$ cat src/rtl/mem_access_stage_if.sv
// Data-memory bus between the MEM stage (master) and the data memory (slave).
// DMemReq rises with WE/Addr/WData/BE stable and holds until DMemAck is seen high at an edge; DMemRData is valid only with DMemAck.
interface mem_access_stage_if;
   logic        DMemReq;
   logic        DMemWE;
   logic [31:0] DMemAddr;
   logic [31:0] DMemWData;
   logic [3:0]  DMemBE;
   logic [31:0] DMemRData;
   logic        DMemAck;

   modport master (
      output DMemReq, DMemWE, DMemAddr, DMemWData, DMemBE,
      input  DMemRData, DMemAck
   );

   modport slave (
      input  DMemReq, DMemWE, DMemAddr, DMemWData, DMemBE,
      output DMemRData, DMemAck
   );
endinterface

$ cat src/rtl/mem_access_stage.sv
// MIPS MEM stage: byte/half/word accesses over a req/ack bus with timeout, upstream stall and MEM/WB register.
// Optional feature macro MEM_MISALIGN_TRAP_EN: misaligned half/word accesses are dropped and flagged on AlignErr.
module mem_access_stage #(
   parameter int TIMEOUT_CYC = 16
) (
   input  logic        Clk,
   input  logic        Rst,
   input  logic [31:0] ALUResultIn,
   input  logic [31:0] RD2in,
   input  logic [4:0]  WRin,
   input  logic        regWIn,
   input  logic [1:0]  MemtoRegIn,
   input  logic [1:0]  MemRIn,
   input  logic [1:0]  MemWIn,
   input  logic [31:0] PCDisplayIn,
   input  logic        SADSigIn,
   mem_access_stage_if.master dmem,
   output logic        MemStall,
   output logic [31:0] ALUResultOut,
   output logic [31:0] MemDataOut,
   output logic [31:0] PCDisplayOut,
   output logic [4:0]  WROut,
   output logic        regWOut,
   output logic [1:0]  MemtoRegOut,
   output logic        SADSigOut,
   output logic        BusErr,
   output logic        AlignErr,
   output logic [1:0]  StateDbg
);

   localparam int CW = $clog2(TIMEOUT_CYC + 1);

   typedef enum logic [1:0] {
      IDLE = 2'd0,
      REQ  = 2'd1,
      DONE = 2'd2
   } state_e;

   state_e      state_q, state_d;
   logic [CW-1:0] cnt_q, cnt_d;
   logic        req_q, req_d, we_q, we_d;
   logic [31:0] addr_q, addr_d, wdata_q, wdata_d, buf_q, buf_d;
   logic [3:0]  be_q, be_d;
   logic [1:0]  size_q, size_d, off_q, off_d;
   logic        buserr_q, buserr_d, alignerr_q, alignerr_d;
   logic [31:0] h_alu_q, h_alu_d, h_pc_q, h_pc_d;
   logic [4:0]  h_wr_q, h_wr_d;
   logic        h_regw_q, h_regw_d, h_sad_q, h_sad_d;
   logic [1:0]  h_m2r_q, h_m2r_d;
   logic [31:0] alu_out_q, alu_out_d, mdata_q, mdata_d, pc_out_q, pc_out_d;
   logic [4:0]  wr_out_q, wr_out_d;
   logic        regw_out_q, regw_out_d, sad_out_q, sad_out_d;
   logic [1:0]  m2r_out_q, m2r_out_d;

   logic [1:0]  op_size, op_off;
   logic        op_we, op_present, trap;
   logic [3:0]  op_be;
   logic [31:0] op_wdata, rd_ext;
   logic [7:0]  rd_byte;
   logic [15:0] rd_half;

   // A write wins when both read and write sizes are set.
   assign op_we      = (MemWIn != 2'b00);
   assign op_size    = op_we ? MemWIn : MemRIn;
   assign op_present = (op_size != 2'b00);

`ifdef MEM_MISALIGN_TRAP_EN
   assign trap = ((op_size == 2'b10) && ALUResultIn[0]) ||
                 ((op_size == 2'b01) && (ALUResultIn[1:0] != 2'b00));
`else
   assign trap = 1'b0;
`endif

   always_comb begin
      op_off   = ALUResultIn[1:0];
      op_be    = 4'b0000;
      op_wdata = RD2in;
      case (op_size)
         2'b01: begin
            op_off = 2'b00;
            op_be  = 4'b1111;
         end
         2'b10: begin
            op_off   = {ALUResultIn[1], 1'b0};
            op_be    = ALUResultIn[1] ? 4'b1100 : 4'b0011;
            op_wdata = {2{RD2in[15:0]}};
         end
         2'b11: begin
            op_be    = 4'b0001 << ALUResultIn[1:0];
            op_wdata = {4{RD2in[7:0]}};
         end
         default: ;
      endcase
   end

   always_comb begin
      case (off_q)
         2'b00:   rd_byte = dmem.DMemRData[7:0];
         2'b01:   rd_byte = dmem.DMemRData[15:8];
         2'b10:   rd_byte = dmem.DMemRData[23:16];
         default: rd_byte = dmem.DMemRData[31:24];
      endcase
      rd_half = off_q[1] ? dmem.DMemRData[31:16] : dmem.DMemRData[15:0];
      case (size_q)
         2'b11:   rd_ext = {{24{rd_byte[7]}}, rd_byte};
         2'b10:   rd_ext = {{16{rd_half[15]}}, rd_half};
         default: rd_ext = dmem.DMemRData;
      endcase
   end

   always_comb begin
      state_d    = state_q;
      cnt_d      = cnt_q;
      req_d      = req_q;
      we_d       = we_q;
      addr_d     = addr_q;
      wdata_d    = wdata_q;
      be_d       = be_q;
      size_d     = size_q;
      off_d      = off_q;
      buf_d      = buf_q;
      buserr_d   = buserr_q;
      alignerr_d = 1'b0;
      h_alu_d    = h_alu_q;
      h_pc_d     = h_pc_q;
      h_wr_d     = h_wr_q;
      h_regw_d   = h_regw_q;
      h_m2r_d    = h_m2r_q;
      h_sad_d    = h_sad_q;
      alu_out_d  = alu_out_q;
      mdata_d    = mdata_q;
      pc_out_d   = pc_out_q;
      wr_out_d   = wr_out_q;
      regw_out_d = regw_out_q;
      m2r_out_d  = m2r_out_q;
      sad_out_d  = sad_out_q;
      MemStall   = 1'b0;

      case (state_q)
         IDLE: begin
            cnt_d = '0;
            if (op_present && !trap) begin
               MemStall = 1'b1;
               req_d    = 1'b1;
               we_d     = op_we;
               addr_d   = {ALUResultIn[31:2], 2'b00};
               wdata_d  = op_wdata;
               be_d     = op_be;
               size_d   = op_size;
               off_d    = op_off;
               h_alu_d  = ALUResultIn;
               h_pc_d   = PCDisplayIn;
               h_wr_d   = WRin;
               h_regw_d = regWIn;
               h_m2r_d  = MemtoRegIn;
               h_sad_d  = SADSigIn;
               state_d  = REQ;
            end
            if (op_present) begin
               alignerr_d = trap;
               alu_out_d  = '0;
               mdata_d    = '0;
               pc_out_d   = '0;
               wr_out_d   = '0;
               regw_out_d = 1'b0;
               m2r_out_d  = '0;
               sad_out_d  = 1'b0;
            end else begin
               alu_out_d  = ALUResultIn;
               mdata_d    = '0;
               pc_out_d   = PCDisplayIn;
               wr_out_d   = WRin;
               regw_out_d = regWIn;
               m2r_out_d  = MemtoRegIn;
               sad_out_d  = SADSigIn;
            end
         end
         REQ: begin
            MemStall = 1'b1;
            cnt_d    = cnt_q + 1'b1;
            if (dmem.DMemAck) begin
               buf_d   = we_q ? 32'd0 : rd_ext;
               req_d   = 1'b0;
               state_d = DONE;
            end else if (cnt_q == CW'(TIMEOUT_CYC - 1)) begin
               buf_d    = '0;
               req_d    = 1'b0;
               buserr_d = 1'b1;
               state_d  = DONE;
            end
         end
         DONE: begin
            alu_out_d  = h_alu_q;
            mdata_d    = buf_q;
            pc_out_d   = h_pc_q;
            wr_out_d   = h_wr_q;
            regw_out_d = h_regw_q;
            m2r_out_d  = h_m2r_q;
            sad_out_d  = h_sad_q;
            state_d    = IDLE;
         end
         default: state_d = IDLE;
      endcase
   end

   always_ff @(posedge Clk) begin
      if (!Rst) begin
         state_q    <= IDLE;
         cnt_q      <= '0;
         req_q      <= 1'b0;
         we_q       <= 1'b0;
         addr_q     <= '0;
         wdata_q    <= '0;
         be_q       <= '0;
         size_q     <= '0;
         off_q      <= '0;
         buf_q      <= '0;
         buserr_q   <= 1'b0;
         alignerr_q <= 1'b0;
         h_alu_q    <= '0;
         h_pc_q     <= '0;
         h_wr_q     <= '0;
         h_regw_q   <= 1'b0;
         h_m2r_q    <= '0;
         h_sad_q    <= 1'b0;
         alu_out_q  <= '0;
         mdata_q    <= '0;
         pc_out_q   <= '0;
         wr_out_q   <= '0;
         regw_out_q <= 1'b0;
         m2r_out_q  <= '0;
         sad_out_q  <= 1'b0;
      end else begin
         state_q    <= state_d;
         cnt_q      <= cnt_d;
         req_q      <= req_d;
         we_q       <= we_d;
         addr_q     <= addr_d;
         wdata_q    <= wdata_d;
         be_q       <= be_d;
         size_q     <= size_d;
         off_q      <= off_d;
         buf_q      <= buf_d;
         buserr_q   <= buserr_d;
         alignerr_q <= alignerr_d;
         h_alu_q    <= h_alu_d;
         h_pc_q     <= h_pc_d;
         h_wr_q     <= h_wr_d;
         h_regw_q   <= h_regw_d;
         h_m2r_q    <= h_m2r_d;
         h_sad_q    <= h_sad_d;
         alu_out_q  <= alu_out_d;
         mdata_q    <= mdata_d;
         pc_out_q   <= pc_out_d;
         wr_out_q   <= wr_out_d;
         regw_out_q <= regw_out_d;
         m2r_out_q  <= m2r_out_d;
         sad_out_q  <= sad_out_d;
      end
   end

   assign dmem.DMemReq   = req_q;
   assign dmem.DMemWE    = we_q;
   assign dmem.DMemAddr  = addr_q;
   assign dmem.DMemWData = wdata_q;
   assign dmem.DMemBE    = be_q;
   assign ALUResultOut   = alu_out_q;
   assign MemDataOut     = mdata_q;
   assign PCDisplayOut   = pc_out_q;
   assign WROut          = wr_out_q;
   assign regWOut        = regw_out_q;
   assign MemtoRegOut    = m2r_out_q;
   assign SADSigOut      = sad_out_q;
   assign BusErr         = buserr_q;
   assign AlignErr       = alignerr_q;
   assign StateDbg       = state_q;

endmodule

$ cat src/flat_wrapper.sv
// flat-port wrapper written by rule: the top's interface ports become plain ports
module mem_access_stage_flat 
#(
   parameter int TIMEOUT_CYC = 16
)
  (Clk, Rst, ALUResultIn, RD2in, WRin, regWIn, MemtoRegIn, MemRIn, MemWIn, PCDisplayIn, SADSigIn, MemStall, ALUResultOut, MemDataOut, PCDisplayOut, WROut, regWOut, MemtoRegOut, SADSigOut, BusErr, AlignErr, StateDbg, dmem_DMemReq, dmem_DMemWE, dmem_DMemAddr, dmem_DMemWData, dmem_DMemBE, dmem_DMemRData, dmem_DMemAck);
  mem_access_stage_if dmem_i ();
  input  logic Clk;
  input  logic Rst;
  input  logic [31:0] ALUResultIn;
  input  logic [31:0] RD2in;
  input  logic [4:0] WRin;
  input  logic regWIn;
  input  logic [1:0] MemtoRegIn;
  input  logic [1:0] MemRIn;
  input  logic [1:0] MemWIn;
  input  logic [31:0] PCDisplayIn;
  input  logic SADSigIn;
  output logic MemStall;
  output logic [31:0] ALUResultOut;
  output logic [31:0] MemDataOut;
  output logic [31:0] PCDisplayOut;
  output logic [4:0] WROut;
  output logic regWOut;
  output logic [1:0] MemtoRegOut;
  output logic SADSigOut;
  output logic BusErr;
  output logic AlignErr;
  output logic [1:0] StateDbg;
  output wire logic [$bits(dmem_i.DMemReq)-1:0] dmem_DMemReq;
  output wire logic [$bits(dmem_i.DMemWE)-1:0] dmem_DMemWE;
  output wire logic [$bits(dmem_i.DMemAddr)-1:0] dmem_DMemAddr;
  output wire logic [$bits(dmem_i.DMemWData)-1:0] dmem_DMemWData;
  output wire logic [$bits(dmem_i.DMemBE)-1:0] dmem_DMemBE;
  input wire logic [$bits(dmem_i.DMemRData)-1:0] dmem_DMemRData;
  input wire logic [$bits(dmem_i.DMemAck)-1:0] dmem_DMemAck;
  assign dmem_DMemReq = dmem_i.DMemReq;
  assign dmem_DMemWE = dmem_i.DMemWE;
  assign dmem_DMemAddr = dmem_i.DMemAddr;
  assign dmem_DMemWData = dmem_i.DMemWData;
  assign dmem_DMemBE = dmem_i.DMemBE;
  assign dmem_i.DMemRData = dmem_DMemRData;
  assign dmem_i.DMemAck = dmem_DMemAck;
  mem_access_stage #(.TIMEOUT_CYC(TIMEOUT_CYC)) u_core (.Clk(Clk), .Rst(Rst), .ALUResultIn(ALUResultIn), .RD2in(RD2in), .WRin(WRin), .regWIn(regWIn), .MemtoRegIn(MemtoRegIn), .MemRIn(MemRIn), .MemWIn(MemWIn), .PCDisplayIn(PCDisplayIn), .SADSigIn(SADSigIn), .dmem(dmem_i), .MemStall(MemStall), .ALUResultOut(ALUResultOut), .MemDataOut(MemDataOut), .PCDisplayOut(PCDisplayOut), .WROut(WROut), .regWOut(regWOut), .MemtoRegOut(MemtoRegOut), .SADSigOut(SADSigOut), .BusErr(BusErr), .AlignErr(AlignErr), .StateDbg(StateDbg));
endmodule
$ cat config.mk
export PLATFORM = ihp-sg13g2
export DESIGN_NAME = mem_access_stage_flat
export DESIGN_NICKNAME = d
export VERILOG_FILES = /design/src/rtl/mem_access_stage_if.sv /design/src/rtl/mem_access_stage.sv /design/src/flat_wrapper.sv
export SDC_FILE = /design/constraint.sdc
export NUM_CORES = 1
export LEC_CHECK = 0
export ABC_AREA = 1
export BUFFER_PORTS_ARGS = -buffer_cell sg13g2_buf_2
export CORE_ASPECT_RATIO = 0.9
export CORE_MARGIN = 22
export CORE_UTILIZATION = 51
export CTS_CLUSTER_DIAMETER = 30
export DETAILED_ROUTE_END_ITERATION = 6
export HOLD_SLACK_MARGIN = 0.06
export PLACE_DENSITY = 0.78
export SKIP_LAST_GASP = 1
export SYNTH_ARGS = -nofsm -noshare
export SYNTH_HDL_FRONTEND = slang
export SYNTH_SLANG_ARGS = --single-unit
$ cat constraint.sdc
create_clock -name Clk -period 2.2 [get_ports Clk]
set_input_delay 0.66 -clock Clk [delete_from_list [all_inputs] [get_ports Clk]]
set_output_delay 0.66 -clock Clk [all_outputs]
set_load 0.03 [all_outputs]
$ cat ihp-sg13g2_excerpts/config.mk
# Excerpt of ihp-sg13g2/config.mk
# A value set with ?= is a default, which the design's own settings replace.
export DONT_USE_CELLS += \
sg13g2_lgcp_1 \
sg13g2_sighold \
sg13g2_slgcp_1 \
sg13g2_dfrbp_2
export CORE_MARGIN ?= 17.5
export PLACE_DENSITY ?= 0.65
export MIN_ROUTING_LAYER    ?= Metal2
export MAX_ROUTING_LAYER    ?= Metal5
$ cat ihp-sg13g2_excerpts/tech.lef
# Excerpt of ihp-sg13g2/lef/sg13g2_tech.lef
LAYER Metal1
  TYPE ROUTING ;
  DIRECTION HORIZONTAL ;
  PITCH 0.42 ;
  WIDTH 0.16 ;
END Metal1
LAYER Metal2
  TYPE ROUTING ;
  DIRECTION VERTICAL ;
  PITCH 0.48 ;
  WIDTH 0.20 ;
END Metal2
LAYER Metal3
  TYPE ROUTING ;
  DIRECTION HORIZONTAL ;
  PITCH 0.42 ;
  WIDTH 0.20 ;
END Metal3
LAYER Metal4
  TYPE ROUTING ;
  DIRECTION VERTICAL ;
  PITCH 0.48 ;
  WIDTH 0.20 ;
END Metal4
LAYER Metal5
  TYPE ROUTING ;
  DIRECTION HORIZONTAL ;
  PITCH 0.42 ;
  WIDTH 0.20 ;
END Metal5
# Excerpt of ihp-sg13g2/lef/sg13g2_stdcell.lef
SITE CoreSite
  CLASS CORE ;
  SIZE 0.48 BY 3.78 ;
END CoreSite
$ cat ihp-sg13g2_excerpts/setRC.tcl
# Excerpt of ihp-sg13g2/setRC.tcl
# kohm/um and pF/um, for estimates until the routed wires are extracted.
set_layer_rc -layer Metal2 -resistance 2.53519E-03 -capacitance 1.69121E-04
set_layer_rc -layer Metal3 -resistance 1.54329E-03 -capacitance 1.82832E-04
set_layer_rc -layer Metal4 -resistance 6.31424E-04 -capacitance 1.66454E-04
set_layer_rc -layer Metal5 -resistance 6.84051E-04 -capacitance 8.57431E-05
set_wire_rc -signal -resistance 2.07259E-03 -capacitance 1.73072E-04
set_wire_rc -clock -resistance 2.48603E-03 -capacitance 1.44812E-04
$ cat ihp-sg13g2_excerpts/cells.lib
/* Parts of the Liberty data used for synthesis and timing (excerpt, values as in the source). It
   holds, for a selection of cell families, the type with the most total area after synthesis (run
   1). Some cells of the worst setup path after layout (run 1) are included. Some of that path's
   arcs have their delay table, with only the index points near the path's slews and loads. Other
   cells, attributes and tables are omitted. */
/* ihp-sg13g2/lib/sg13g2_stdcell_typ_1p20V_25C.lib */
library (sg13g2_stdcell_typ_1p20V_25C) {
  delay_model : table_lookup;
  capacitive_load_unit (1,pf);
  leakage_power_unit : "1pW";
  time_unit : "1ns";
  voltage_unit : "1V";
  input_threshold_pct_fall : 50;
  input_threshold_pct_rise : 50;
  nom_temperature : 25;
  nom_voltage : 1.2;
  output_threshold_pct_fall : 50;
  output_threshold_pct_rise : 50;
  slew_lower_threshold_pct_fall : 20;
  slew_lower_threshold_pct_rise : 20;
  slew_upper_threshold_pct_fall : 80;
  slew_upper_threshold_pct_rise : 80;
  operating_conditions (sg13g2_stdcell_typ_1p20V_25C) {
    process : 1;
    temperature : 25;
    voltage : 1.2;
  }
  lu_table_template (TIMING_DELAY_7x7ds1) {
    variable_1 : input_net_transition;
    variable_2 : total_output_net_capacitance;
  }
  cell (sg13g2_a21oi_1) {
    area : 9.072;
    cell_leakage_power : 114.477;
    pin (Y) {
      direction : "output";
      function : "!((A1*A2)+B1)";
      timing () {
        related_pin : "A1";
        timing_sense : negative_unate;
        timing_type : combinational;
        cell_rise (TIMING_DELAY_7x7ds1) {
          index_1 ("0.0186, 0.0966");
          index_2 ("0.001, 0.0234, 0.039");
          values ( \
            "0.0469102, 0.178703, 0.268736", \
            "0.0726478, 0.211162, 0.301619" \
          );
        }
      }
    }
    pin (A1) {
      direction : "input";
      capacitance : 0.00301392;
    }
    pin (A2) {
      direction : "input";
      capacitance : 0.00304949;
    }
    pin (B1) {
      direction : "input";
      capacitance : 0.00287829;
    }
  }
  cell (sg13g2_buf_2) {
    area : 9.072;
    pin (X) {
      direction : "output";
      function : "A";
      timing () {
        related_pin : "A";
        timing_sense : positive_unate;
        timing_type : combinational;
        cell_rise (TIMING_DELAY_7x7ds1) {
          index_1 ("0.0186, 0.0966, 0.174");
          index_2 ("0.001, 0.0468, 0.078");
          values ( \
            "0.0560683, 0.126202, 0.169967", \
            "0.0935084, 0.164723, 0.20844", \
            "0.117733, 0.190429, 0.234213" \
          );
        }
      }
    }
    pin (A) {
      direction : "input";
      capacitance : 0.00261926;
    }
  }
  cell (sg13g2_dfrbpq_1) {
    area : 48.9888;
    cell_leakage_power : 510.516;
    pin (Q) {
      direction : "output";
      function : "IQ";
    }
    pin (CLK) {
      direction : "input";
      capacitance : 0.00276968;
    }
    pin (D) {
      direction : "input";
      capacitance : 0.00141962;
    }
    pin (RESET_B) {
      direction : "input";
      capacitance : 0.00508666;
    }
    ff (IQ,IQN) {
      clear : "RESET_B'";
      clocked_on : "CLK";
      next_state : "D";
    }
  }
  cell (sg13g2_inv_1) {
    area : 5.4432;
    pin (Y) {
      direction : "output";
      function : "!(A)";
      timing () {
        related_pin : "A";
        timing_sense : negative_unate;
        timing_type : combinational;
        cell_fall (TIMING_DELAY_7x7ds1) {
          index_1 ("0.0186, 0.0966");
          index_2 ("0.001, 0.0234");
          values ( \
            "0.0198838, 0.0721482", \
            "0.0396842, 0.11785" \
          );
        }
      }
    }
    pin (A) {
      direction : "input";
      capacitance : 0.00286745;
    }
  }
  cell (sg13g2_inv_2) {
    area : 7.2576;
    pin (Y) {
      direction : "output";
      function : "!(A)";
      timing () {
        related_pin : "A";
        timing_sense : negative_unate;
        timing_type : combinational;
        cell_fall (TIMING_DELAY_7x7ds1) {
          index_1 ("0.0186, 0.0966, 0.174");
          index_2 ("0.001, 0.0468");
          values ( \
            "0.0173028, 0.0716669", \
            "0.0342181, 0.117249", \
            "0.0429622, 0.15119" \
          );
        }
      }
    }
    pin (A) {
      direction : "input";
      capacitance : 0.00567488;
    }
  }
  cell (sg13g2_nand2_1) {
    area : 7.2576;
    cell_leakage_power : 81.2456;
    pin (Y) {
      direction : "output";
      function : "!(A*B)";
    }
    pin (A) {
      direction : "input";
      capacitance : 0.00288593;
    }
    pin (B) {
      direction : "input";
      capacitance : 0.00297812;
    }
  }
  cell (sg13g2_nor2_2) {
    area : 10.8864;
    pin (Y) {
      direction : "output";
      function : "!(A+B)";
      timing () {
        related_pin : "A";
        timing_sense : negative_unate;
        timing_type : combinational;
        cell_rise (TIMING_DELAY_7x7ds1) {
          index_1 ("0.0186, 0.0966");
          index_2 ("0.001, 0.0234, 0.039");
          values ( \
            "0.0393946, 0.106203, 0.15156", \
            "0.0627281, 0.136898, 0.183051" \
          );
        }
      }
      timing () {
        related_pin : "B";
        timing_sense : negative_unate;
        timing_type : combinational;
        cell_rise (TIMING_DELAY_7x7ds1) {
          index_1 ("0.0186, 0.0966");
          index_2 ("0.001, 0.0234");
          values ( \
            "0.0310609, 0.0993172", \
            "0.0515849, 0.133242" \
          );
        }
      }
    }
    pin (A) {
      direction : "input";
      capacitance : 0.00580332;
    }
    pin (B) {
      direction : "input";
      capacitance : 0.00560432;
    }
  }
}
### Use of the excerpt's cells after synthesis (run 1)

Cells by type
* dfrbpq_1: count 260, total area 12737.1 um2
* a21oi_1: count 245, total area 2222.6 um2
* nand2_1: count 214, total area 1553.1 um2
* inv_1: count 103, total area 560.6 um2
* buf_2: count 23, total area 208.7 um2
* nor2_2: count 6, total area 65.3 um2
* inv_2: count 5, total area 36.3 um2
* other types (20): count 482, total area 4863.6 um2
* total: count 1338, total area 22247.4 um2

### Cell delays on the worst setup path of the routed design (run 1)

Loads are pin plus wire capacitance. Wire resistance can move a delay away from a plain table lookup.

* path type: input to output
* arrival at the input port: 0.6600 ns

Arc by arc
* buf_2: arc A to X, transitions rise to rise, input wire delay 0.0001 ns, slew at the input 0.0001 ns, fanout 3, load capacitance 0.0138 pF, arc delay 0.0667 ns, output arrival 0.7267 ns
* inv_1: arc A to Y, transitions rise to fall, input wire delay 0.0001 ns, slew at the input 0.0378 ns, fanout 1, load capacitance 0.0043 pF, arc delay 0.0334 ns, output arrival 0.7602 ns
* a21oi_1: arc A1 to Y, transitions fall to rise, input wire delay 0.0000 ns, slew at the input 0.0227 ns, fanout 2, load capacitance 0.0128 pF, arc delay 0.1174 ns, output arrival 0.8777 ns
* inv_2: arc A to Y, transitions rise to fall, input wire delay 0.0002 ns, slew at the input 0.1281 ns, fanout 3, load capacitance 0.0146 pF, arc delay 0.0654 ns, output arrival 0.9433 ns
* nor2_2: arc B to Y, transitions fall to rise, input wire delay 0.0001 ns, slew at the input 0.0457 ns, fanout 3, load capacitance 0.0154 pF, arc delay 0.0849 ns, output arrival 1.0283 ns
* inv_2: arc A to Y, transitions rise to fall, input wire delay 0.0002 ns, slew at the input 0.0817 ns, fanout 2, load capacitance 0.0122 pF, arc delay 0.0499 ns, output arrival 1.0784 ns
* nor2_2: arc A to Y, transitions fall to rise, input wire delay 0.0001 ns, slew at the input 0.0343 ns, fanout 3, load capacitance 0.0274 pF, arc delay 0.1235 ns, output arrival 1.2019 ns
* nor2_1: arc B to Y, transitions rise to fall, input wire delay 0.0011 ns, slew at the input 0.1273 ns, fanout 1, load capacitance 0.0135 pF, arc delay 0.0953 ns, output arrival 1.2984 ns
* buf_2: arc A to X, transitions fall to fall, input wire delay 0.0003 ns, slew at the input 0.0784 ns, fanout 1, load capacitance 0.0336 pF, arc delay 0.1330 ns, output arrival 1.4317 ns

* data arrival time: 1.4322 ns
* required time: 1.5400 ns
* path slack: 0.1078 ns

==> results of run 1 <==
state kept, by name, indices dropped and copies added, names as in the netlist, 4 cells and up:
signal                 count
u_core.h_pc_q             32
u_core.ALUResultOut       32
u_core.WROut               5
u_core.MemDataOut         32
u_core.cnt_q               5
u_core.buf_q              32
u_core.h_alu_q            32
u_core.h_wr_q              5
u_core.dmem.DMemWData     32
u_core.PCDisplayOut       32
u_core.dmem.DMemBE         4
worst max-delay path: stages:
cell,delay (ns)
buf_2,0.07
inv_1,0.03
a21oi_1,0.12
inv_2,0.07
nor2_2,0.08
inv_2,0.05
nor2_2,0.12
nor2_1,0.10
buf_2,0.13
where the power goes:
part           switching, mW  total, mW  internal [mW]
clock network           2.29       9.12           6.84
logic                  0.822       1.22          0.399
registers              0.131       6.92           6.79
total                   3.24       17.3           14.0
metrics by stage:
stage | cell area [µm²] | setup slack (ns) | hold WS, ns | instances
final | 31650 | 0.1078 | 0.2845 | 2088
after global routing | 31650 | 0.01444 | 0.2966 | 2088
after CTS | 31650 | 0.07094 | 0.2854 | 2087
after detailed placement | 26740 | 0.07381 | 0.2791 | 1944
after global placement | 26740 | 0.08040 | 0.2752 | 1944
after floorplan | 24150 | 0.1796 | 0.2662 | 1599
how the worst max path moves through the flow:
stage	endpoint	cells after the start	from
2_1_floorplan	MemStall	10	MemWIn[1]
3_3_place_gp	MemStall	9	MemWIn[1]
3_5_place_dp	MemStall	9	MemWIn[1]
4_1_cts	MemStall	9	MemWIn[1]
5_1_grt	MemStall	9	MemWIn[1]
6_report	MemStall	9	MemWIn[1]
final cells by class:
class,instances,area [µm²],share of cell area
Sequential cell,260,12740,0.4024
Multi-Input combinational cell,827,7270,0.2297
Clock buffer,110,4685,0.1480
Timing Repair Buffer,484,4191,0.1324
Tie cell,263,1909,0.06030
Inverter,111,636.9,0.02012
Clock inverter,33,225.0,0.007108
placed cells by master, fill, tap and decap left out, types with 2 or more instances in the layout:
cell type,count
buf_2,329
a21oi_1,245
nor2b_1,16
buf_1,150
a22oi_1,117
dfrbpq_1,260
tielo,3
buf_8,19
nand3_1,25
buf_16,96
a21oi_2,2
tiehi,260
inv_4,4
inv_2,24
nand2_1,214
nand2_2,6
nor2_1,60
nor3_1,3
nor4_1,7
inv_1,115
o21ai_1,123
nor2_2,6
repair_timing:
| action | CTS | global route |
|---|---|---|
| setup endpoints to repair | 0 | 1 |
| hold buffers | 0 | 0 |
| setup buffers | 0 | 1 |
metal layers:
metal,vias up,wire (µm)
Metal1,5918,-
Metal2,5265,28640
Metal3,319,24540
Metal4,0,1781
Metal5,-,0
kinds of logic (layout without fill, tap and decap cells):
family,count (synthesis),in the layout
xor+xnor,1,1
flops,260,260
buf+inv,249,738
compound gates,487,487
other cells,2,263
simple gates,339,339
==> flow_summary.toml, run 1 <==
[critical_path]
rr_worst_depth = 7
cp-start-kind = "primary input"
path_class = "primary input to output pin"
endpoint_kind = "output pin"
worst-endpoint-arrival_ns = 1.43
required_ns = 1.54
r2r_start = "u_core.StateDbg[0]$_SDFFE_PN0P_"
path_max_fanout = 3
r2r_slack_ns = 0.53
r2r_end = "u_core.ALUResultOut[23]$_SDFFE_PN0P_"

[routing]
wl_per_cell_um = 26.32
dr.pass1.iters = 5
via_count = 11500
drtIter0Drc = 602
post_drt_via_cell_ratio = 5.509
drc = 0
finalWirelength_um = 54960
antenna_left = 0

[hold_path]
min_from = "u_core.h_pc_q[15]$_SDFFE_PN0P_"
hold_path.class = "register to register"
hold_end = "u_core.h_pc_q[15]$_SDFFE_PN0P_"
hold-path-cell-count = 2

[synth]
synth.distinct_cells = 27
netlist_instances = 1338
yosys.area_share.xor_xnor = 0.0006524
yosysTopAreaCellShare = 0.5725
synth_area_leaders = "dfrbpq_1 57%, a21oi_1 10%, nand2_1 7.0%, a22oi_1 5.7%, o21ai_1 5.0%"
syn_area_per_cell_um2 = 16.63
muxShareOfSynthArea = 0
synth-seq-area-share = 0.5725
synth_most_common_cell = "dfrbpq_1"
synthSimpleGateAreaFrac = 0.1175
synth_comb_area_leader = "compound AO/OA/AOI/OAI gates"
synth_compound_area_frac = 0.2084
synthesis.area_um2 = 22250
ys_warn_count = 1
yosys.area.top_type = "dfrbpq_1"
ys.flop_type = "dfrbpq_1"
ys_ff_latch = 260
ys_top_cells_by_count = "260 x dfrbpq_1, 245 x a21oi_1, 214 x nand2_1"

[floorplanning]
die-width_um = 264.2
dieHeight_um = 242.2
die-area_um2 = 63970
coreArea_um2 = 43210
boundaryPins = 324
start_util = 0.5149
nWellTaps = 0
rows = 52

[pwr]
power_mw = 17.27
pwr_density_cell_nw_per_um2 = 545.5
peakVddDrop_mv = 8.571
p_leak_nw = 992.2

[global_route]
gr-usage-metal4 = 0.001161
grt_pass1_wl_um = 81840
antenna_found_initial = 0
gr-usage-metal2 = 0.2760
grt_max_degree = 17
grt_pass1_vias = 11600
grt.total_usage = 0.1101
use_metal3 = 0.1742
grt-ovfl-total = 0
gr-max-usage-layer = "Metal2"

[final_layout]
diodes = 0
fin_util = 0.7325
drive_gt1_frac = 0.2332
syn2layout_area_growth_pct = 42.25
nets = 2180
fillCellCount = 1863

[clock_network]
clk_latency_ns = 0.39
ctsHtreeMaxLevel = 4
clkTransAtPathRegs_ns = 0.02
cts_sinks = 260
clk_path_buf_depth = 3
cts_made_buffers = 89
post_cts_resized = 0
tritoncts = "done"
cts_root_buf = "buf_8"

[sta]
rsz0062_at_grt = "no"
finalCritPeriodShare = 0.9510
relSlewSlack = 0.8576
tns_ns = 0
final_max_slew_viol_count = 0
max_freq_mhz = 478.0
fin_worst_skew_ns = 0.009013
setup_viol = 0
fin_crit_ns = 2.092
worst_pin_slew_ns = 0.3571
finalHoldViolCount = 0
drv_fanout = 1

[run_status]
violations = "fanout limit"
status = "finished with violations"

[place]
detailed_place_hpwl_um = 42390
place.gp.congestion = 0.6084
placement.io_buffers = 320

[job]
maxCapViolCount = 0
Power figures use the tool's default switching activity.
==> run 2, diff against run 1 <==
--- a/config.mk
+++ b/config.mk
@@ -5,7 +5,6 @@
 export SDC_FILE = /design/constraint.sdc
 export NUM_CORES = 1
 export LEC_CHECK = 0
-export ABC_AREA = 1
 export BUFFER_PORTS_ARGS = -buffer_cell sg13g2_buf_2
 export CORE_ASPECT_RATIO = 0.9
 export CORE_MARGIN = 22
==> flow_summary.toml, run 2 <==
[pwr]
pwr_density_cell_nw_per_um2 = 542.5
power_frac_comb = 0.062
peakVddDrop_mv = 12.54
p_leak_nw = 932.2
p_int_mw = 13.95
pwr-share-clk = 0.538
sw_frac_of_total = 0.1829
power_mw = 17.07
power.switching_mw = 3.122
power_frac_seq = 0.400

[critical_path]
crit_chain = "buf_2 -> nor4_2 -> buf_1 -> and2_1 -> nor2_1 -> buf_2"
slowest_stage = "nor4_2"
crit_family = "buffers and inverters"
cp-start-kind = "primary input"
required_ns = 1.54
worst-endpoint-arrival_ns = 1.37
slowest_delay_ns = 0.17
path_class = "primary input to output pin"
rr_worst_depth = 6
cp_num_buf_inv = 3
crit_top_cell = "buf_2"
r2r_end = "u_core.MemtoRegOut[0]$_SDFFE_PN0P_"
path_max_fanout = 6
r2r_slack_ns = 0.59
r2r_start = "u_core.StateDbg[0]$_SDFFE_PN0P_"
endpoint_kind = "output pin"

[synth]
synthesis.area_um2 = 21960
ys_ff_latch = 260
ys_warn_count = 1
ys_top_cells_by_count = "293 x nand2_1, 260 x dfrbpq_1, 196 x a21oi_1"
netlist_instances = 1281
synth_most_common_cell = "nand2_1"
yosysTopAreaCellShare = 0.5802
yosys.area.top_type = "dfrbpq_1"
synth_area_leaders = "dfrbpq_1 58%, nand2_1 9.7%, a21oi_1 8.1%, a22oi_1 7.2%, buf_1 2.7%"
ys.flop_type = "dfrbpq_1"
syn_area_per_cell_um2 = 17.14
synth.distinct_cells = 32
synth-seq-area-share = 0.5802

[global_route]
grt.total_usage = 0.1157
grt_pass1_vias = 11560
grt-ovfl-total = 0
grt_max_degree = 17
antenna_found_initial = 0
grt_pass1_wl_um = 84510

[clock_network]
clk_path_buf_depth = 3
cts_sinks = 260
post_cts_resized = 0
clkTransAtPathRegs_ns = 0.02
clk_latency_ns = 0.40
cts_hold_buf = 0
post-cts-setup-buffers = 0
tritoncts = "done"
cts_root_buf = "buf_8"
cts_made_buffers = 91
ctsHtreeMaxLevel = 4

[routing]
antenna_left = 0
dr.pass1.iters = 5
post_drt_via_cell_ratio = 5.610
finalWirelength_um = 56760
via_count = 11340
wl_per_cell_um = 28.07
drtIter0Drc = 889
drc = 0

[sta]
setup_viol = 0
finalHoldViolCount = 0
fin_crit_ns = 2.026
fin_worst_skew_ns = 0.01100
worst_pin_slew_ns = 0.4263
setup_ws_ns = 0.1740
max_freq_mhz = 493.6
drv_fanout = 1
rsz0062_at_grt = "no"
final_max_slew_viol_count = 0
relSlewSlack = 0.8300
finalCritPeriodShare = 0.9209
tns_ns = 0

[floorplanning]
nWellTaps = 0
coreArea_um2 = 42100
die-area_um2 = 63280
boundaryPins = 324
rows = 51
die-width_um = 262.7
start_util = 0.5215
dieHeight_um = 240.9

[run_status]
violations = "fanout limit"
status = "finished with violations"

[final_layout]
syn2layout_area_growth_pct = 43.33
final_common_cell = "buf_2"
drive_gt1_frac = 0.2334
final_cell_mix = "323 x buf_2, 293 x nand2_1, 260 x dfrbpq_1, 260 x tiehi, 196 x a21oi_1"
fillCellCount = 1789
nets = 2113
diodes = 0

[hold_path]
hold_end = "u_core.buf_q[1]$_SDFFE_PN0P_"
hold-path-cell-count = 2
hold_path.class = "register to register"
min_from = "u_core.buf_q[1]$_SDFFE_PN0P_"

[place]
detailed_place_hpwl_um = 44340
placement.io_buffers = 320
pre_cts_ws_ns = 0.1061
place.gp.congestion = 0.5783

[job]
maxCapViolCount = 0
[run 2: cell types whose count changed in the layout (fill, tap and decap cells not counted), moves of 18 or more]
cell / before / now
nand2b_1: 1 / 23
inv_1: 115 / 22
o21ai_1: 123 / 38
a21o_1: 0 / 18
a22oi_1: 117 / 145
a21oi_1: 245 / 196
nand2_1: 214 / 293
[run 2: metal layers]
| metal | track usage | wire [µm] | vias to the layer above |
|---|---|---|---|
| Metal1 | - | - | 5765 |
| Metal2 | 0.2990 | 30510 | 5238 |
| Metal3 | 0.1746 | 23930 | 338 |
| Metal5 | 0 | 12 | - |
| Metal4 | 0.002950 | 2306 | 2 |
[run 2: per-stage QoR]
stage	instance area [µm²]	utilization	instances	hold WS (ns)
floorplan	23850	-	1542	0.2749
detailed placement	26500	0.6295	1876	0.2914
global route	31470	0.7475	2022	0.3048
finish	31470	0.7475	2022	0.2950
CTS	31470	0.7475	2022	0.2968
global placement	26500	0.6295	1876	0.2832
[run 2: area by class of cell]
| cell class | count | area, µm² | share of cell area |
|---|---|---|---|
| Timing Repair Buffer | 482 | 4131 | 0.1313 |
| Tie cell | 263 | 1909 | 0.06065 |
| Inverter | 6 | 32.66 | 0.001038 |
| Clock buffer | 108 | 4703 | 0.1494 |
| Sequential cell | 260 | 12740 | 0.4047 |
| Clock inverter | 38 | 264.9 | 0.008417 |
| Multi-Input combinational cell | 865 | 7695 | 0.2445 |
[run 2: cells by family after synthesis]
group / count (synthesis) / share of synthesized area
compound gates: 398 / 0.1794
buf+inv: 154 / 0.06885
flops: 260 / 0.5802
mux: 11 / 0.009092
other cells: 2 / 0.0006612
simple gates: 456 / 0.1617
[run 2: tightest hold or removal path, delay by kind of cell, from the launching register on]
kind	cells	cell delay, ns
DFF	1	0.17
and+or+nand+nor	2	0.08
[run 2: worst max-delay path by stage]
stage | start | endpoint | slack (ns) | cells after the start
2_1_floorplan | MemRIn[0] | MemStall | 0.20 | 6
3_3_place_gp | MemWIn[1] | u_core.PCDisplayOut[23]$_SDFFE_PN0P_ | 0.13 | 9
3_5_place_dp | MemWIn[1] | u_core.PCDisplayOut[23]$_SDFFE_PN0P_ | 0.11 | 9
4_1_cts | MemWIn[1] | MemStall | 0.14 | 6
5_1_grt | MemWIn[1] | MemStall | 0.09 | 6
6_report | MemWIn[1] | MemStall | 0.17 | 6
[run 2: power groups by stage]
stage                     Clock (mW)  Sequential [mW]  Combinational [mW]
final                           9.18             6.83                1.06
after global routing            9.44             6.85                1.16
after CTS                       9.21             6.83                1.04
after detailed placement           0             6.87                1.03
after global placement             0             6.87                1.01
after floorplan                    0             6.91               0.590
==> run 3, diff against run 2 <==
--- a/config.mk
+++ b/config.mk
@@ -13,6 +13,7 @@
 export DETAILED_ROUTE_END_ITERATION = 6
 export HOLD_SLACK_MARGIN = 0.06
 export PLACE_DENSITY = 0.78
+export REMOVE_ABC_BUFFERS = 1
 export SKIP_LAST_GASP = 1
 export SYNTH_ARGS = -nofsm -noshare
 export SYNTH_HDL_FRONTEND = slang
==> flow_summary.toml, run 3 (synthesis results as in run 2) <==
[clock_network]
clk_path_buf_depth = 3
post_cts_resized = 0
post-cts-setup-buffers = 0
clkTransAtPathRegs_ns = 0.02
cts_sinks = 260
clk_latency_ns = 0.40
cts_root_buf = "buf_8"
cts_made_buffers = 89
cts_hold_buf = 0
ctsHtreeMaxLevel = 4
tritoncts = "done"

[global_route]
grt_pass1_vias = 11480
grt.total_usage = 0.1153
antenna_found_initial = 0
grt_pass1_wl_um = 84670
grt-ovfl-total = 0
grt_max_degree = 17

[routing]
drc = 0
post_drt_via_cell_ratio = 5.631
via_count = 11390
antenna_left = 0
dr.pass1.iters = 5
wl_per_cell_um = 28.03
wl_metal3_um = 25090
top_layer_used = "Metal4"
drtIter0Drc = 743
wl_metal2_um = 29480
dr_wl_metal4_um = 2121
finalWirelength_um = 56700

[final_layout]
final_common_cell = "buf_2"
nets = 2110
drive_gt1_frac = 0.2392
syn2layout_area_growth_pct = 43.39
diodes = 0
final_cell_mix = "333 x buf_2, 293 x nand2_1, 260 x dfrbpq_1, 260 x tiehi, 196 x a21oi_1"
stdcell_count = 2023

[critical_path]
cp-start-kind = "primary input"
r2r_end = "u_core.PCDisplayOut[28]$_SDFFE_PN0P_"
r2r_start = "u_core.StateDbg[1]$_SDFFE_PN0P_"
endpoint_kind = "output pin"
cp_num_buf_inv = 2
crit_top_cell = "buf_2"
path_max_fanout = 6
path_class = "primary input to output pin"
crit_family = "simple AND/OR/NAND/NOR gates"
rr_worst_depth = 6
startpoint = "MemWIn[1]"
slowest_delay_ns = 0.20
slowest_stage = "nor4_2"
crit_chain = "buf_2 -> nor4_2 -> and2_1 -> nor2_1 -> buf_2"
r2r_slack_ns = 0.59
worst-endpoint-arrival_ns = 1.28
required_ns = 1.54

[place]
detailed_place_hpwl_um = 43130
placement.io_buffers = 320
pre_cts_ws_ns = 0.2022
place.gp.congestion = 0.6066
dp_cells = 1875

[floorplanning]
boundaryPins = 324
die-area_um2 = 63280
coreArea_um2 = 42100
dieHeight_um = 240.9
rows = 51
die-width_um = 262.7
start_util = 0.5215
nWellTaps = 0

[hold_path]
hold_path.class = "register to register"
hold-path-cell-count = 2
min_from = "u_core.h_pc_q[18]$_SDFFE_PN0P_"
hold_end = "u_core.h_pc_q[18]$_SDFFE_PN0P_"

[sta]
worst_pin_slew_ns = 0.4339
drv_fanout = 1
max_freq_mhz = 515.2
relSlewSlack = 0.8270
finalCritPeriodShare = 0.8823
setup_viol = 0
rsz0062_at_grt = "no"
setup_ws_ns = 0.2590
finalHoldViolCount = 0
fin_worst_skew_ns = 0.01311
fin_crit_ns = 1.941
final_max_slew_viol_count = 0

[pwr]
peakVddDrop_mv = 19.94
p_leak_nw = 934.5
pwr_density_cell_nw_per_um2 = 541.1

[job]
maxCapViolCount = 0

[run_status]
violations = "fanout limit"
status = "finished with violations"
## run 3: per-stage QoR
step	instance area (µm²)	TNS [ns]	hold WS, ns	utilization	total power, mW
final	31490	0	0.2953	0.7478	17.04
after global routing	31490	0	0.3092	0.7478	17.40
after CTS	31490	0	0.2956	0.7478	17.04
after detailed placement	26560	0	0.2897	0.6307	7.899
after global placement	26560	0	0.2852	0.6307	7.869
after floorplan	22370	-341.90	0.2749	-	7.433
## run 3: cell type report
cell class | count | area (µm²)
clock buffers | 110 | 4685
inverters | 6 | 32.66
repair buffers | 481 | 4182
flip-flops and latches | 260 | 12740
clock inverters | 38 | 244.9
multi-input cells | 865 | 7695
fillers | 1786 | 10620
tie cells | 263 | 1909
## run 3: layer usage
layer	up-vias	GRT usage
Metal5	-	0
Metal2	5276	0.2891
Metal3	333	0.1820
Metal1	5782	-
Metal4	0	0.001646
## run 3: worst reg2reg max path, stage by stage, from the launching register on
cell and delay, ns:
dfrbpq_1 0.18, buf_1 0.18, nor2b_1 0.36, buf_1 0.26
buf_1 0.23, a22oi_1 0.13, a21oi_1 0.12
## run 3: how the worst max path moves through the flow
stage | slack [ns] | cells after the start | end
global placement | 0.27 | 8 | u_core.dmem.DMemBE[1]$_SDFFE_PN0P_
finish | 0.26 | 5 | MemStall
detailed placement | 0.20 | 8 | u_core.dmem.DMemWData[17]$_SDFFE_PN0P_
floorplan | -1.79 | 3 | u_core.ALUResultOut[0]$_SDFFE_PN0P_
global route | 0.22 | 5 | MemStall
CTS | 0.26 | 5 | MemStall
## run 3: power breakdown
part | switching, mW | internal (mW) | total (mW)
clock network | 2.31 | 6.84 | 9.15
registers | 0.105 | 6.72 | 6.82
logic | 0.704 | 0.360 | 1.06
